==> src/rtl/ind_fifo_sched.sv <==
// ---------------------------------------------------------------------------
// sys_arr_pkg : operand widths shared by the systolic-array operand path.
//
// ind_fifo_sched : controller for the bank of N sparse-operand input FIFOs
// on one edge of the systolic array. Compressed elements arriving from the
// operand memory streamer are steered into the FIFO named by in_sel. The
// block tracks per-lane occupancy and end-of-row status, issues lock-step
// shift beats to the array, and pulses done once a whole pass has drained.
//
// Ports
//   clk, rst        clock (rising edge), synchronous active-high reset
//   start           begin a pass (only honoured while idle)
//   in_valid/ready  element handshake from the streamer
//   in_sel          destination lane of the offered element
//   in_val/ind/end  element value, index and end-of-row flag
//   fifo_load       one-hot load strobe into the FIFO bank
//   fifo_load_*     value/index/end buses broadcast to every FIFO
//   fifo_shift      per-lane shift strobe into the FIFO bank
//   arr_ready       array accepts a beat this cycle
//   arr_valid       a beat is presented and shifted this cycle
//   lane_valid      lanes carrying real data in this beat
//   busy            a pass is in progress
//   done            one-cycle pass-complete pulse
// ---------------------------------------------------------------------------
package sys_arr_pkg;
  localparam int DW  = 8;
  localparam int IND = 4;
endpackage

module ind_fifo_sched
  import sys_arr_pkg::*;
#(
  parameter int N     = 4,
  parameter int DEPTH = 4
) (
  input  logic                 clk,
  input  logic                 rst,
  input  logic                 start,
  input  logic                 in_valid,
  output logic                 in_ready,
  input  logic [$clog2(N)-1:0] in_sel,
  input  logic [DW-1:0]        in_val,
  input  logic [IND-1:0]       in_ind,
  input  logic                 in_end,
  output logic [N-1:0]         fifo_load,
  output logic [DW-1:0]        fifo_load_vals,
  output logic [IND-1:0]       fifo_load_inds,
  output logic                 fifo_load_ends,
  output logic [N-1:0]         fifo_shift,
  input  logic                 arr_ready,
  output logic                 arr_valid,
  output logic [N-1:0]         lane_valid,
  output logic                 busy,
  output logic                 done
);

  localparam int CW = $clog2(DEPTH + 1);

  typedef enum logic [1:0] {
    S_IDLE,
    S_RUN,
    S_DRAIN,
    S_DONE
  } state_t;

  state_t        state;
  logic [CW-1:0] cnt      [N];
  logic [CW-1:0] cnt_next [N];
  logic [N-1:0]  fin;
  logic [N-1:0]  fin_next;
  logic [N-1:0]  nonempty;
  logic          accept;
  logic          eligible;
  logic          shift_en;
  logic          all_empty_next;

  // The data buses are shared by every FIFO; only the one-hot load strobe
  // decides which FIFO actually captures them.
  assign fifo_load_vals = in_val;
  assign fifo_load_inds = in_ind;
  assign fifo_load_ends = in_end;

  // Handshake, beat generation and next-occupancy computation. A lane that
  // has seen its end element and run dry only contributes a bubble, so it
  // never holds back the lanes that still have data. A beat is only issued
  // when at least one lane carries real data. A full lane refuses input
  // even if it is about to shift; there is no full-and-shift bypass.
  always_comb begin
    for (int i = 0; i < N; i++) begin
      nonempty[i] = (cnt[i] != '0);
    end

    in_ready = (state == S_RUN) && !fin[in_sel] && (cnt[in_sel] != CW'(DEPTH));
    accept   = in_valid && in_ready;

    fifo_load = '0;
    if (accept) begin
      fifo_load[in_sel] = 1'b1;
    end

    eligible   = (&(nonempty | fin)) && (|nonempty);
    shift_en   = ((state == S_RUN) || (state == S_DRAIN)) && eligible && arr_ready;
    fifo_shift = shift_en ? nonempty : '0;
    arr_valid  = shift_en;
    lane_valid = fifo_shift;

    fin_next = fin | (in_end ? fifo_load : '0);

    all_empty_next = 1'b1;
    for (int i = 0; i < N; i++) begin
      cnt_next[i] = cnt[i] + CW'(fifo_load[i]) - CW'(fifo_shift[i]);
      if (cnt_next[i] != '0) begin
        all_empty_next = 1'b0;
      end
    end
  end

  // Pass sequencer together with the occupancy and end-of-row trackers.
  // Idle keeps the trackers cleared so every pass starts from scratch. The
  // move to DRAIN looks at fin_next so an end element accepted this cycle
  // already counts; the move to DONE looks at cnt_next so the final shift
  // is seen in the same cycle. busy and done are kept as flops that follow
  // the state transitions.
  always_ff @(posedge clk) begin
    if (rst) begin
      state <= S_IDLE;
      fin   <= '0;
      busy  <= 1'b0;
      done  <= 1'b0;
      for (int i = 0; i < N; i++) begin
        cnt[i] <= '0;
      end
    end else begin
      case (state)
        S_IDLE: begin
          fin <= '0;
          for (int i = 0; i < N; i++) begin
            cnt[i] <= '0;
          end
          if (start) begin
            state <= S_RUN;
            busy  <= 1'b1;
          end
        end
        S_RUN: begin
          fin <= fin_next;
          for (int i = 0; i < N; i++) begin
            cnt[i] <= cnt_next[i];
          end
          if (&fin_next) begin
            state <= S_DRAIN;
          end
        end
        S_DRAIN: begin
          for (int i = 0; i < N; i++) begin
            cnt[i] <= cnt_next[i];
          end
          if (all_empty_next) begin
            state <= S_DONE;
            done  <= 1'b1;
          end
        end
        S_DONE: begin
          state <= S_IDLE;
          done  <= 1'b0;
          busy  <= 1'b0;
        end
        default: begin
          state <= S_IDLE;
          done  <= 1'b0;
          busy  <= 1'b0;
        end
      endcase
    end
  end

endmodule

==> config.mk <==
export PLATFORM = ihp-sg13g2
export DESIGN_NAME = ind_fifo_sched
export DESIGN_NICKNAME = d
export VERILOG_FILES = /design/src/rtl/ind_fifo_sched.sv
export SDC_FILE = /design/constraint.sdc
export NUM_CORES = 1
export LEC_CHECK = 0
export ABC_AREA = 1
export BUFFER_PORTS_ARGS = -buffer_cell sg13g2_buf_4
export CAP_MARGIN = 20
export CORE_MARGIN = 35
export CORE_UTILIZATION = 54
export CTS_CLUSTER_SIZE = 5
export DETAILED_ROUTE_END_ITERATION = 10
export PLACE_DENSITY = 0.8
export REMOVE_ABC_BUFFERS = 1
export SLEW_MARGIN = 5
export SYNTH_ARGS = -nofsm -noshare
export SYNTH_HDL_FRONTEND = slang
export SYNTH_SLANG_ARGS = --single-unit
==> constraint.sdc <==
create_clock -name clk -period 1.8 [get_ports clk]
set_input_delay 0.36 -clock clk [delete_from_list [all_inputs] [get_ports clk]]
set_output_delay 0.36 -clock clk [all_outputs]
set_load 0.02 [all_outputs]
# After elaboration in Yosys (flattened, before gate mapping)
# Memory sizes are Yosys's and may differ from the RTL's.
# Cells that the tools add are included.
[totals]
ramBits = 12
reg_bits = 8
latchBits = 0
output_inout_bits = 29
memories = 1
rom_bits = 0
wordCells = 106
in_bits = 20
[classes]
div_mod_pow = 0
bitwise = 14
eq_ne = 7
reduce_logical = 27
mux = 43
magnitude_cmp = 2
mul = 0
n_shift = 0
add_sub_neg = 8
[mem_list]
columns = ["name", "depth", "word_bits", "rd", "rd_ports_with_merged_regs", "wr", "line", "rtl"]
rows = [
  ["cnt", 4, 3, 5, 0, 4, "67", "logic [CW-1:0] cnt [N];"],
]
[op_table]
columns = ["op", "n"]
rows = [
  ["3-bit two-way mux", 12],
  ["3-bit nonzero test", 8],
  ["1-bit two-way mux", 19],
  ["3-bit by 1-bit adder with 3-bit output", 4],
  ["4-bit two-way mux", 3],
  ["1-bit OR", 12],
  ["3-bit by 1-bit subtractor with 3-bit output", 4],
  ["4-bit OR", 2],
  ["2-bit case mux with 4 select lines", 1],
  ["4-bit case mux with 2 select lines", 1],
  ["4-bit AND reduction", 2],
  ["1-bit logical AND", 7],
  ["2-bit two-way mux", 3],
  ["2-bit nonzero test", 3],
  ["2-bit == test (second input constant)", 2],
  ["2-bit != test (second input constant)", 2],
  ["1-bit case mux with 2 select lines", 2],
  ["2-bit AND reduction", 2],
  ["4-bit OR reduction", 1],
  ["2-bit by 3-bit < comparator with 1-bit output (second input constant)", 1],
  ["3-bit != test (second input constant)", 1],
  ["3-bit AND reduction", 1],
  ["1-bit binary-select mux with 2-bit select", 1],
  ["1-bit demux with 2-bit select", 1],
  ["other kinds (6)", 6],
]

# Longest topological paths before layout
# Gate-level depths: netlist of run 1.
[depth]
depth_word = 16
depth_mapped = 20
ltp_nobuf = 19

# Worst setup path before layout of run 1
# Ideal clock, no wire load.
[synth_timing]
path_kind = "input to register"
from = "input in_sel[1]"
to = "register state[0]"
path_slack_ns = 0.059
cell_stages = 16
setup_ns = 0.121
t_arrival_ns = 1.620
cell_sequence = "nand2_2 -> inv_2 -> nand2_2 -> nand3_1 -> nor2_2 -> nand3_1 -> nor2_2 -> nand3_1 -> nand2_1 -> xnor2_1 -> nand2_2 -> nor2_2 -> nand2_2 -> nand2_2 -> nand2_2 -> a21oi_2"
[synth_lines]
columns = ["item", "line", "rtl"]
rows = [
  ["from (decl)", "41", "input logic [$clog2(N)-1:0] in_sel,"],
  ["branches (longest 6 deep; another with 2-bit by 3-bit < comparator with 1-bit output)", "-", ""],
  ["4-bit two-way mux (*)", "97", "if (accept) begin"],
  ["net fifo_load[3]", "45", "output logic [N-1:0] fifo_load,"],
  ["3-bit by 1-bit adder with 3-bit output", "111", "cnt_next[i] = cnt[i] + CW'(fifo_load[i]) - CW'(fifo_shift[i]);"],
  ["3-bit by 1-bit subtractor with 3-bit output", "111", ""],
  ["3-bit nonzero test", "112", "if (cnt_next[i] != '0) begin"],
  ["1-bit two-way mux", "112", ""],
  ["2-bit != test (no source line)", "-", ""],
  ["3-bit AND reduction (no source line) (*)", "-", ""],
  ["to (signal assigned)", "126", "state <= S_IDLE;"],
  ["to (signal assigned)", "141", "state <= S_RUN;"],
  ["to (signal assigned)", "151", "state <= S_DRAIN;"],
  ["to (decl)", "66", "state_t state;"],
]
# Mark *: on every way through the listed nets, which the timed path passes. The select of a mux whose other input is x is not followed.
# A chain may end at the register's enable or synchronous reset.

==> results, run 1 <==
- The flow ran to the end, and the final reports show no timing, DRC or antenna violations.
- The max-slew violation count is 0.
- The total length of routed wires is 6860 um.
- The number of antenna violations at the first check in global routing is 0.
- The clock passes through at most 2 buffers.
- The path category of the worst min-delay check is reg -> reg.
- Using the TritonRoute via totals, the vias-per-cell ratio works out to 5.48.
- Static timing analysis puts the maximum clock frequency at 567 MHz.
- The number of CTS-inserted buffers is 5.
- The number of standard cells after synthesis is 252.
- The max-fanout violation count came to 0.
- The share of layout cells above drive strength 1 is 0.239.
- The shortest period the worst path allows is 1.77 ns.
- The count of port buffers added during placement is 24.
- The core region area is 5000 um^2.
- The via count of the first global-routing pass is 1648.
- Overall power consumption after layout is estimated at 0.000922 W.
- For flop-to-flop paths, the worst setup slack is 0.03 ns.
- For this run, the number of Yosys warnings is 1.
- After legalization and detailed placement, the total HPWL measured 5580 um.
- After detailed routing, the average wire length per cell comes to 21.1 um.
- The finished layout holds 326 standard cells, fillers aside.
- The clock tree skew after final layout is 0.00585 ns.
- The die height is 144 um.
- The remaining routing DRC violations is 0.
- The number of cell instances on the worst register-to-register path is 19.
- Setup violations remaining at the end of the flow were counted as 0.
- For this configuration, the core starts out at a cell density of 0.587.
- Counting flops and latches in the post-synthesis netlist gives 20.
- The post-layout utilization of the core is 0.749.
- The static leakage is 96.2 nW.
- The slew at the pin closest to its max-slew limit is 0.186 ns.
- The type of element launching the critical path is a flop.
- Routability-driven placement finished with a final weighted congestion of 0.505.
- The count of unique library cells instantiated by Yosys is 26.
- Max-cap violations in this run came to 0.
- The required time of the worst setup path is 1.87 ns.
- The number of hold violations in the final report was 0.
- Entering global routing, the biggest net connects 9 pins.
- Yosys attributes the largest share of cell area to sg13g2_dfrbpq_1 (33%), sg13g2_nand2_1 (14%), sg13g2_nor2_1 (5.9%).
- From synthesis to final layout, the design area changed by 27.6%.
- The filler cells instantiated in the layout total 270.
- The hold-critical path depth is 2.
- The mapped netlist covers 2930 um^2.
- The aggregate negative setup slack is 0 ns.
- The clock tree root driver cell is sg13g2_buf_4.
- In the layout the commonest cells are sg13g2_nand2_1 (55), sg13g2_buf_1 (39), sg13g2_buf_4 (31).
- The post-CTS clock slew at the launch and capture registers of the worst setup and hold paths is 0.04 ns.
- The I/O pin count is 49.
- After the first detailed-routing iteration, the DRC count stood at 87.
- The library cell used most frequently in the layout, excluding fill and tap cells, is sg13g2_nand2_1.
- The worst register-to-register path ends at state[0].
- Setup repair after global routing could not meet its margin everywhere.
- Of the post-synthesis cell area, the dominant cell type holds 0.334.
- The repair_antennas step left the layout with diodes totalling 0.
- The overall die area is 20600 um^2.
- The post-route antenna net violation count is 0.
- Detailed routing inserted a total of 1785 vias.
- The wire length of the first global-routing pass is 10000 um.
- The prevailing post-synth register cell is sg13g2_dfrbpq_1.
- The worst hold path terminates at busy.
- In this run the mean area of a mapped cell was 11.6 um^2.
- Of all nets on the critical path, the largest fanout is 5.
- The final clock period utilization by the worst path is 0.981.
- The total instance count after detailed placement is 313.
- Data arrives at the worst endpoint at 1.84 ns.
- The first TritonRoute pass finished after 4 iterations.
- For this run the aggregate overflow at the end of global routing stands at 0.
- The later pin in the worst-skew pair is clocked with a latency of 0.19 ns.
- In this run the most critical hold path is launched from busy.
- The TritonCTS clock tree is built.
- The biggest area contributor in the post-synthesis netlist is sg13g2_dfrbpq_1.
- The number of placement rows is 18.
- The clock net sink count is 20.
- The floorplan step set the die width to 144 um.
- In this run the critical register-to-register path is launched from cnt[1][0].
- The peak supply drop is 3.38 mV.
- The portion of the post-synthesis area used by sequential elements is 0.334.
- The all-layer global routing usage is 0.0435.
- STA classifies the critical path endpoint as a flop.
- The inserted tap cell count is 0.
- For this run, the post-layout net count is 348.
- The critical path in this run is classified as reg -> reg.
- The worst max-slew margin expressed relative to the limit is 0.926.
- The total number of H-tree levels is 2.
- The power per standard cell area is 246 nW/um^2.
==> timing repair <==
action / CTS / global route
endpoints found under the setup margin: 1 / 4
pin swaps: 0 / 8
setup buffers: 0 / 8
hold buffers: 0 / 0
resized for setup: 1 / 14
==> layout make-up <==
class	instances	area (um^2)	area share
clock buffer	5	72.6	0.0194
inverter	31	181	0.0485
multi-input combinational	182	1650	0.441
sequential	20	991	0.265
tie	20	145	0.0388
timing repair buffer	68	702	0.188
==> metrics by stage <==
| stage | worst slack [ns] | hold slack [ns] | cell area [um^2] |
|---|---|---|---|
| 2_1_floorplan | -0.167 | 0.268 | 2920 |
| 3_3_place_gp | -0.0492 | 0.284 | 3550 |
| 3_5_place_dp | -0.0728 | 0.293 | 3550 |
| 4_1_cts | 0.0179 | 0.303 | 3630 |
| 5_1_grt | -0.0723 | 0.299 | 3740 |
| 6_report | 0.0350 | 0.296 | 3740 |
==> where the power goes <==
part	internal, W	switching, W	total [W]
combinational	0.0000451	0.0000615	0.000107
sequential	0.000613	0.00000580	0.000619
clock	0.000102	0.0000946	0.000197
==> worst max path at each step <==
stage                          from  endpoint  depth (start not counted)
after global placement    arr_ready  state[0]                         18
after global routing      cnt[1][0]  state[0]                         19
final                     cnt[1][0]  state[0]                         19
after detailed placement  in_sel[0]  state[0]                         19
after floorplan           arr_ready  state[0]                         16
after CTS                 cnt[1][0]  state[0]                         19
==> cells in the mapped netlist, types with 4 or more instances <==
library cell,n
sg13g2_buf_1,17
sg13g2_nand2_2,12
sg13g2_nor3_1,9
sg13g2_nand3_1,13
sg13g2_nor2_1,24
sg13g2_nand2_1,57
sg13g2_xnor2_1,5
sg13g2_dfrbpq_1,20
sg13g2_nor2_2,11
sg13g2_nand2b_1,9
sg13g2_a21oi_1,9
sg13g2_o21ai_1,17
sg13g2_inv_2,4
sg13g2_inv_1,26
sg13g2_nand4_1,5
==> flip-flops by register name, summed over array words and instances, names as in the netlist <==
name   cells
busy       1
cnt       12
done       1
fin        4
state      2
==> kinds of logic (layout without fill, tap and decap cells) <==
kind of cell           after synthesis  in the layout  synth area share
AND/OR/NAND/NOR                    147            147             0.428
buffers and inverters               49            104             0.112
AO/OA/AOI/OAI                       28             28            0.0891
flip-flops                          20             20             0.334
XOR/XNOR                             7              7            0.0347
other                                1             20           0.00248
==> critical path, cell delays in order (launching register included) <==
cell and delay, ns:
sg13g2_dfrbpq_2 0.21, sg13g2_nor2_2 0.11, sg13g2_nand2_2 0.08, sg13g2_nor2_1 0.08, sg13g2_nand2_1 0.07, sg13g2_nand2_1 0.06, sg13g2_nand2_2 0.06, sg13g2_nand2_2 0.08
sg13g2_buf_4 0.12, sg13g2_nand2_1 0.06, sg13g2_nand2_2 0.05, sg13g2_nand3_1 0.10, sg13g2_buf_1 0.10, sg13g2_nand2b_1 0.07, sg13g2_nand3_1 0.11, sg13g2_nor2_2 0.10
sg13g2_nand2_2 0.07, sg13g2_nand2_2 0.04, sg13g2_nand2_2 0.04, sg13g2_a21oi_2 0.05
==> per-layer routing <==
layer / global-route usage / wire length [um] / vias to the layer above
Metal2: 0.103 / 3410 / 808
Metal3: 0.0743 / 3190 / 51
Metal1: - / - / 924
Metal5: 0 / 2 / -
Metal4: 0 / 254 / 2
Note: power is estimated with default switching activity, not from simulation.
==> run 2: changes to the inputs <==
Settings changed: CORE_UTILIZATION 54 to 45, PLACE_DENSITY 0.8 to 0.68.
==> run 2 against run 1 <==
Utilization down 10 points; critical path depth down 7; total power about the same; sequential cell count unchanged; die area up 10%; hold slack worse by 0.0043 ns; maximum frequency up 2.5%; combinational power up 4%; critical endpoint is now fifo_load[1]; largest power group unchanged.
==> results, run 2 (synthesis gave the netlist of run 1 again) <==
- Result of the run: complete, no violations (unchanged).
- The reg-to-reg critical path endpoint is state[0] (unchanged).
- The required time of the worst setup path is 1.44 ns (was 1.87 ns).
- The first-pass iteration count of the detailed router is 4 (unchanged).
- The number of cell instances on the worst register-to-register path is 17 (was 19).
- The aggregate negative setup slack is 0 ns (unchanged).
- The final clock period utilization by the worst path came to 0.957 (was 0.981).
- The static leakage was 152 nW (was 96.2 nW).
- The final-stage net count is 370 (was 348).
- The placement-stage worst setup slack is -0.0603 ns (was -0.0728 ns).
- The weighted congestion at the end of routability-driven global placement is 0.494 (was 0.505).
- The clock tree skew after final layout is 0.00242 ns (was 0.00585 ns).
- The power per standard cell area is 235 nW/um^2 (was 246 nW/um^2).
- The post-route antenna net violation count is 0 (unchanged).
- The half-perimeter wire length of the detailed placement result is 5660 um (was 5580 um).
- The antenna diode count came to 0 (unchanged).
- The number of hold violations in the final report is 0 (unchanged).
- The flip-flop count of the largest register after layout was 12 (unchanged).
- The share of layout cells above drive strength 1 came to 0.273 (was 0.239).
- The core region area is 6100 um^2 (was 5000 um^2).
- The count of port buffers added during placement is 24 (unchanged).
- The fill cell instance count of the final layout is 359 (was 270).
- The most common cell after layout, fill and taps aside is sg13g2_buf_1 (was sg13g2_nand2_1).
- The type of the worst setup path is reg -> out (was reg -> reg).
- The slew at the pin closest to its max-slew limit is 0.220 ns (was 0.186 ns).
- The net switching power of the design is 0.000160 W (was 0.000162 W).
- The summed area of non-filler cells in the final layout came to 3930 um^2 (was 3740 um^2).
- The wire length of the first global-routing pass is 10300 um (was 10000 um).
- Commonest cells after routing, fill and taps aside: sg13g2_buf_1 (58), sg13g2_nand2_1 (48), sg13g2_buf_4 (30) (was sg13g2_nand2_1 (55), sg13g2_buf_1 (39), sg13g2_buf_4 (31)).
- The type of element capturing the critical path is an output port (was flop).
- The post-layout utilization of the core is 0.645 (was 0.749).
- The number of CTS-inserted buffers is 5 (unchanged).
- The per-cell routed wire length is 20.3 um (was 21.1 um).
- The proportion of power drawn by the clock network came to 0.209 (was 0.213).
- The count of maximum capacitance violations is 0 (unchanged).
- The shortest period the worst path allows is 1.72 ns (was 1.77 ns).
- The all-layer global routing usage is 0.0406 (was 0.0435).
- The die extent in x was 151 um (was 144 um).
- The type of element launching the critical path is a flop (unchanged).
- The total length of routed wires is 7060 um (was 6860 um).
- The number of placement rows came to 20 (was 18).
- The path category of the worst min-delay check is reg -> reg (unchanged).
- The startpoint of the worst setup timing path is state[1] (was cnt[1][0]).
- The number of violations reported at the end of detailed-routing iteration 0 came to 79 (was 87).
- The area taken by flip-flops and latches came to 994 um^2 (was 991 um^2).
- The I/O pin count was 49 (unchanged).
- The register with the most flip-flops is cnt (unchanged).
- The upper clock frequency limit is 581 MHz (was 567 MHz).
- The remaining routing DRC violations was 0 (unchanged).
- The power share of the combinational group is 0.120 (was 0.116).
- The worst max-slew margin expressed relative to the limit is 0.912 (was 0.926).
- The data arrival time at the worst-slack endpoint is 1.36 ns (was 1.84 ns).
- The cell-internal power is 0.000763 W (was 0.000760 W).
- The max-slew violation count is 0 (unchanged).
- The post-synthesis to final-layout area growth was 34.1% (was 27.6%).
- The final global-route overflow total is 0 (unchanged).
- The max-fanout violation count is 0 (unchanged).
- The detailed-route via count was 1780 (was 1785).
- The peak supply drop is 3.03 mV (was 3.38 mV).
- The reg2reg setup slack came to 0.10 ns (was 0.03 ns).
- The timing endpoint of the critical path was fifo_load[1] (was state[0]).
- The total number of H-tree levels is 2 (unchanged).
- The clock latency of the later-clocked register in the worst-skew pair is 0.19 ns (about the same).
- The placement-stage cell area is 3620 um^2 (was 3550 um^2).
- The clock tree root driver cell is sg13g2_buf_4 (unchanged).
- The hold-critical path depth is 2 (unchanged).
- The setup-violating endpoint count in the final report is 0 (unchanged).
- The multi-input logic area is 1690 um^2 (was 1650 um^2).
- The maximum clock path buffer count was 2 (unchanged).
- The TritonCTS clock tree is built (unchanged).
- The total instance count after detailed placement is 324 (was 313).
- The largest net degree at the start of global routing was 9 (unchanged).
- The hold buffer count at cts is 0 (unchanged).
- The number of non-filler instances in the completed layout came to 348 (was 326).
- The switching portion of total power was 0.173 (was 0.176).
- Largest regs: cnt: 12 flops, fin: 4 flops, state: 2 flops (unchanged).
- The die height is 151 um (was 144 um).
- The overall die area was 22700 um^2 (was 20600 um^2).
- The sequential share of power is 0.671 (about the same).
- The clock net sink count is 20 (unchanged).
- The maximum fanout along the worst path is 5 (unchanged).
- The via count of the first global-routing pass is 1761 (was 1648).
- The post-CTS clock slew at the launch and capture registers of the worst setup and hold paths was 0.04 ns (about the same).
- The setup slack after layout is 0.0780 ns (was 0.0350 ns).
- The inserted tap cell count is 0 (unchanged).
- The number of antenna violations at the first check in global routing is 0 (unchanged).
- The routed via count divided by cell count was 5.11 (was 5.48).
- The launch instance of the worst register-to-register path is state[0] (was cnt[1][0]).
- The starting density of the core was 0.481 (was 0.587).
-- run 2: worst min-delay path by stage --
stage,startpoint,end,slack [ns]
4_1_cts,cnt[3][1],cnt[3][1],0.30
3_5_place_dp,cnt[3][1],cnt[3][1],0.29
3_3_place_gp,cnt[3][1],cnt[3][1],0.28
2_1_floorplan,cnt[3][1],cnt[3][1],0.27
5_1_grt,rst,state[0],0.30
6_report,cnt[3][1],cnt[3][1],0.29
-- run 2: critical path, stage by stage (launching register included) --
cell             delay (ns)
sg13g2_dfrbpq_2        0.21
sg13g2_buf_2           0.10
sg13g2_inv_4           0.04
sg13g2_nand2_2         0.04
sg13g2_inv_1           0.05
sg13g2_o21ai_1         0.06
sg13g2_nor2_2          0.07
sg13g2_nand3_1         0.09
sg13g2_buf_2           0.11
sg13g2_nor2b_2         0.11
sg13g2_buf_1           0.11
sg13g2_buf_1           0.08
sg13g2_buf_4           0.10
-- run 2: what timing repair did --
| item | CTS | global route |
|---|---|---|
| setup endpoints to repair | 1 | 2 |
| setup buffers | 0 | 19 |
| pin swaps | 0 | 16 |
| gates resized for setup | 1 | 29 |
| cloned | 0 | 0 |
| endpoints found under the hold margin | 0 | 0 |
-- run 2: stage by stage --
| stage | hold slack (ns) | total power (W) |
|---|---|---|
| 6_report | 0.291 | 0.000923 |
| 5_1_grt | 0.303 | 0.000955 |
| 4_1_cts | 0.299 | 0.000920 |
| 3_5_place_dp | 0.288 | 0.000728 |
| 3_3_place_gp | 0.280 | 0.000728 |
| 2_1_floorplan | 0.268 | 0.000679 |
-- run 2: area by class of cell --
cell class / count / area share
Tie cell: 20 / 0.0369
Multi-Input combinational cell: 182 / 0.430
Inverter: 31 / 0.0466
Timing Repair Buffer: 90 / 0.216
Clock buffer: 5 / 0.0185
Sequential cell: 20 / 0.253
-- run 2: per-layer routing --
| layer | routed length, um | vias up | track usage |
|---|---|---|---|
| Metal1 | - | 967 | - |
| Metal2 | 3580 | 757 | 0.0914 |
| Metal3 | 3140 | 56 | 0.0713 |
| Metal4 | 342 | 0 | 0.00180 |
| Metal5 | 0 | - | 0 |
-- run 2: power groups by stage --
| stage | Clock (W) | Sequential, W | Combinational, W |
|---|---|---|---|
| 2_1_floorplan | 0 | 0.000626 | 0.0000529 |
| 3_3_place_gp | 0 | 0.000624 | 0.000104 |
| 3_5_place_dp | 0 | 0.000624 | 0.000105 |
| 4_1_cts | 0.000198 | 0.000617 | 0.000105 |
| 5_1_grt | 0.000215 | 0.000619 | 0.000121 |
| 6_report | 0.000193 | 0.000619 | 0.000111 |
==> run 3: changes to the inputs <==
==> constraint.sdc (replaced) <==
create_clock -name clk -period 1.8 [get_ports clk]
set_input_delay 0 -clock clk [delete_from_list [all_inputs] [get_ports clk]]
set_output_delay 0 -clock clk [all_outputs]
set_load 0.02 [all_outputs]
==> run 3 against run 2 <==
Final cell count fell by 7.5%; critical path depth rose by 5; setup slack got worse by 0.041 ns; maximum frequency fell by 2.3%; critical endpoint is now state[0].
==> results, run 3 (synthesis gave the netlist of run 1 again) <==
- The wire length on Metal2 is 3610 um (was 3580 um).
- The half-perimeter wire length of the detailed placement result was 5610 um (was 5660 um).
- The required time of the worst setup path came to 1.86 ns (was 1.44 ns).
- The starting density of the core is 0.481 (unchanged).
- The setup slack after layout is 0.0370 ns (was 0.0780 ns).
- Largest regs: cnt: 12 flops, fin: 4 flops, state: 2 flops (unchanged).
- The routed length on Metal3 is 3190 um (was 3140 um).
- The count of maximum capacitance violations is 0 (unchanged).
- The type of element launching the critical path is a flop (unchanged).
- The fill cell instance count of the final layout was 368 (was 359).
- The maximum clock path buffer count is 2 (unchanged).
- The register with the most flip-flops is cnt (unchanged).
- The post-synthesis to final-layout area growth came to 27.8% (was 34.1%).
- The number of placement rows is 20 (unchanged).
- The path category of the worst min-delay check is in -> out (was reg -> reg).
- The flip-flop count of the largest register after layout is 12 (unchanged).
- The power share of the combinational group is 0.116 (was 0.120).
- Commonest cells after routing, fill and taps aside: sg13g2_nand2_1 (51), sg13g2_buf_1 (32), sg13g2_buf_4 (29) (was sg13g2_buf_1 (58), sg13g2_nand2_1 (48), sg13g2_buf_4 (30)).
- Setup repair after global routing could not meet its margin everywhere.
- The total design power came to 0.000927 W (was 0.000923 W).
- The static leakage is 162 nW (was 152 nW).
- The max-fanout violation count is 0 (unchanged).
- The number of violations reported at the end of detailed-routing iteration 0 is 69 (was 79).
- The final clock period utilization by the worst path is 0.979 (was 0.957).
- The worst max-slew margin expressed relative to the limit is 0.908 (was 0.912).
- The first-pass iteration count of the detailed router is 4 (unchanged).
- The weighted congestion at the end of routability-driven global placement is 0.498 (was 0.494).
- The placement-stage worst setup slack is -0.0152 ns (was -0.0603 ns).
- The post-CTS clock slew at the launch and capture registers of the worst setup and hold paths is 0.04 ns (about the same).
- The total number of H-tree levels is 2 (unchanged).
- The die height was 151 um (unchanged).
- The data arrival time at the worst-slack endpoint is 1.83 ns (was 1.36 ns).
- The die extent in x is 151 um (unchanged).
- The upper clock frequency limit is 567 MHz (was 581 MHz).
- The max-slew violation count came to 0 (unchanged).
- The remaining routing DRC violations is 0 (unchanged).
- The inserted tap cell count came to 0 (unchanged).
- The sum of Metal4 wire segment lengths after detailed routing is 221 um (was 342 um).
- The number of CTS-inserted buffers is 5 (unchanged).
- The switching portion of total power is 0.180 (was 0.173).
- The clock tree root driver cell is sg13g2_buf_4 (unchanged).
- The number of antenna violations at the first check in global routing was 0 (unchanged).
- The I/O pin count is 49 (unchanged).
- The number of non-filler instances in the completed layout is 322 (was 348).
- The clock net sink count is 20 (unchanged).
- The antenna diode count was 0 (unchanged).
- The slew at the pin closest to its max-slew limit is 0.230 ns (was 0.220 ns).
- The largest net degree at the start of global routing came to 9 (unchanged).
- The via count of the first global-routing pass is 1693 (was 1761).
- The maximum fanout along the worst path was 8 (was 5).
- The placement-stage cell area is 3420 um^2 (was 3620 um^2).
- The net switching power of the design is 0.000167 W (was 0.000160 W).
- The count of port buffers added during placement is 24 (unchanged).
- The final global-route overflow total is 0 (unchanged).
- The shortest period the worst path allows is 1.76 ns (was 1.72 ns).
- The detailed-route via count is 1764 (was 1780).
- The power per standard cell area was 247 nW/um^2 (was 235 nW/um^2).
- The all-layer global routing usage came to 0.0405 (was 0.0406).
- The cell-internal power was 0.000759 W (was 0.000763 W).
- The peak supply drop is 5.29 mV (was 3.03 mV).
- The TritonCTS clock tree is built (unchanged).
- Result of the run: complete, no violations (unchanged).
- The proportion of power drawn by the clock network is 0.217 (was 0.209).
- The sequential share of power is 0.667 (was 0.671).
- The routed via count divided by cell count came to 5.48 (was 5.11).
- The number of hold violations in the final report was 0 (unchanged).
- The summed area of non-filler cells in the final layout is 3750 um^2 (was 3930 um^2).
- The clock latency of the later-clocked register in the worst-skew pair came to 0.19 ns (about the same).
- The wire length of the first global-routing pass came to 10200 um (was 10300 um).
- The per-cell routed wire length is 21.8 um (was 20.3 um).
- The overall die area is 22700 um^2 (unchanged).
- The type of the worst setup path is reg -> reg (was reg -> out).
- The post-route antenna net violation count is 0 (unchanged).
- The share of layout cells above drive strength 1 is 0.273 (about the same).
- The setup-violating endpoint count in the final report is 0 (unchanged).
- The clock tree skew after final layout came to 0.00940 ns (was 0.00242 ns).
- The total instance count after detailed placement is 297 (was 324).
- The final-stage net count is 344 (was 370).
- The type of element capturing the critical path is a flop (was output port).
- The total length of routed wires came to 7020 um (was 7060 um).
- The core region area came to 6100 um^2 (unchanged).
- The most common cell after layout, fill and taps aside is sg13g2_nand2_1 (was sg13g2_buf_1).
[run 3: area by class of cell]
class                      instances  area [um^2]  area share
sequential                        20          994       0.265
tie                               20          145      0.0387
multi-input combinational        182         1670       0.446
inverter                          31          183      0.0489
timing repair buffer              64          682       0.182
clock buffer                       5         72.6      0.0194
[run 3: repair_timing]
action,in CTS,in global routing
pin swaps,0,16
gates resized for setup,1,26
endpoints found under the setup margin,1,2
hold buffers,2,0
setup buffers,0,18
hold endpoints to repair,3,0
[run 3: worst paths after layout]
path / start / end / slack (ns) / depth (start not counted)
max reg2reg: cnt[1][2] / state[0] / 0.04 / 17
min: in_ind[0] / fifo_load_inds[0] / 0.0001 / 0
max: cnt[1][2] / state[0] / 0.04 / 17
min reg2reg: cnt[3][1] / cnt[3][1] / 0.30 / 2
[run 3: stage by stage]
step / utilization / hold slack [ns] / TNS, ns
3_5_place_dp: 0.561 / 0.000406 / -0.0152
3_3_place_gp: 0.561 / 0.000406 / 0
4_1_cts: 0.578 / 0.000406 / 0
2_1_floorplan: - / 0 / -0.198
6_report: 0.615 / 0.000147 / 0
5_1_grt: 0.615 / 0.000495 / -0.120
[run 3: critical path, stage by stage, from the launching register on]
cell and delay (ns):
sg13g2_dfrbpq_2 0.21, sg13g2_nor3_1 0.22, sg13g2_nand2b_1 0.10, sg13g2_nand2_1 0.06, sg13g2_nor2_2 0.05, sg13g2_nand2_2 0.09, sg13g2_buf_2 0.11, sg13g2_nand2_1 0.06
sg13g2_nand2_2 0.05, sg13g2_nand3_1 0.10, sg13g2_nand2_1 0.06, sg13g2_xnor2_1 0.14, sg13g2_nand2_2 0.10, sg13g2_nor2_2 0.07, sg13g2_nand2_2 0.06, sg13g2_nand2_2 0.04
sg13g2_nand2_2 0.04, sg13g2_a21oi_2 0.06
[run 3: layer usage]
metal	vias up	global-route usage	share of wire
Metal1	918	-	-
Metal2	801	0.0914	0.51
Metal3	45	0.0726	0.45
Metal4	0	0	0.031
Metal5	-	0	0
[run 3: power by group through the flow]
stage                     clock network (W)  logic [W]  registers, W
final                              0.000202   0.000107      0.000618
after global routing               0.000222   0.000119      0.000618
after CTS                          0.000208   0.000101      0.000617
after detailed placement                  0  0.0000985      0.000624
after global placement                    0  0.0000973      0.000624
after floorplan                           0  0.0000529      0.000626
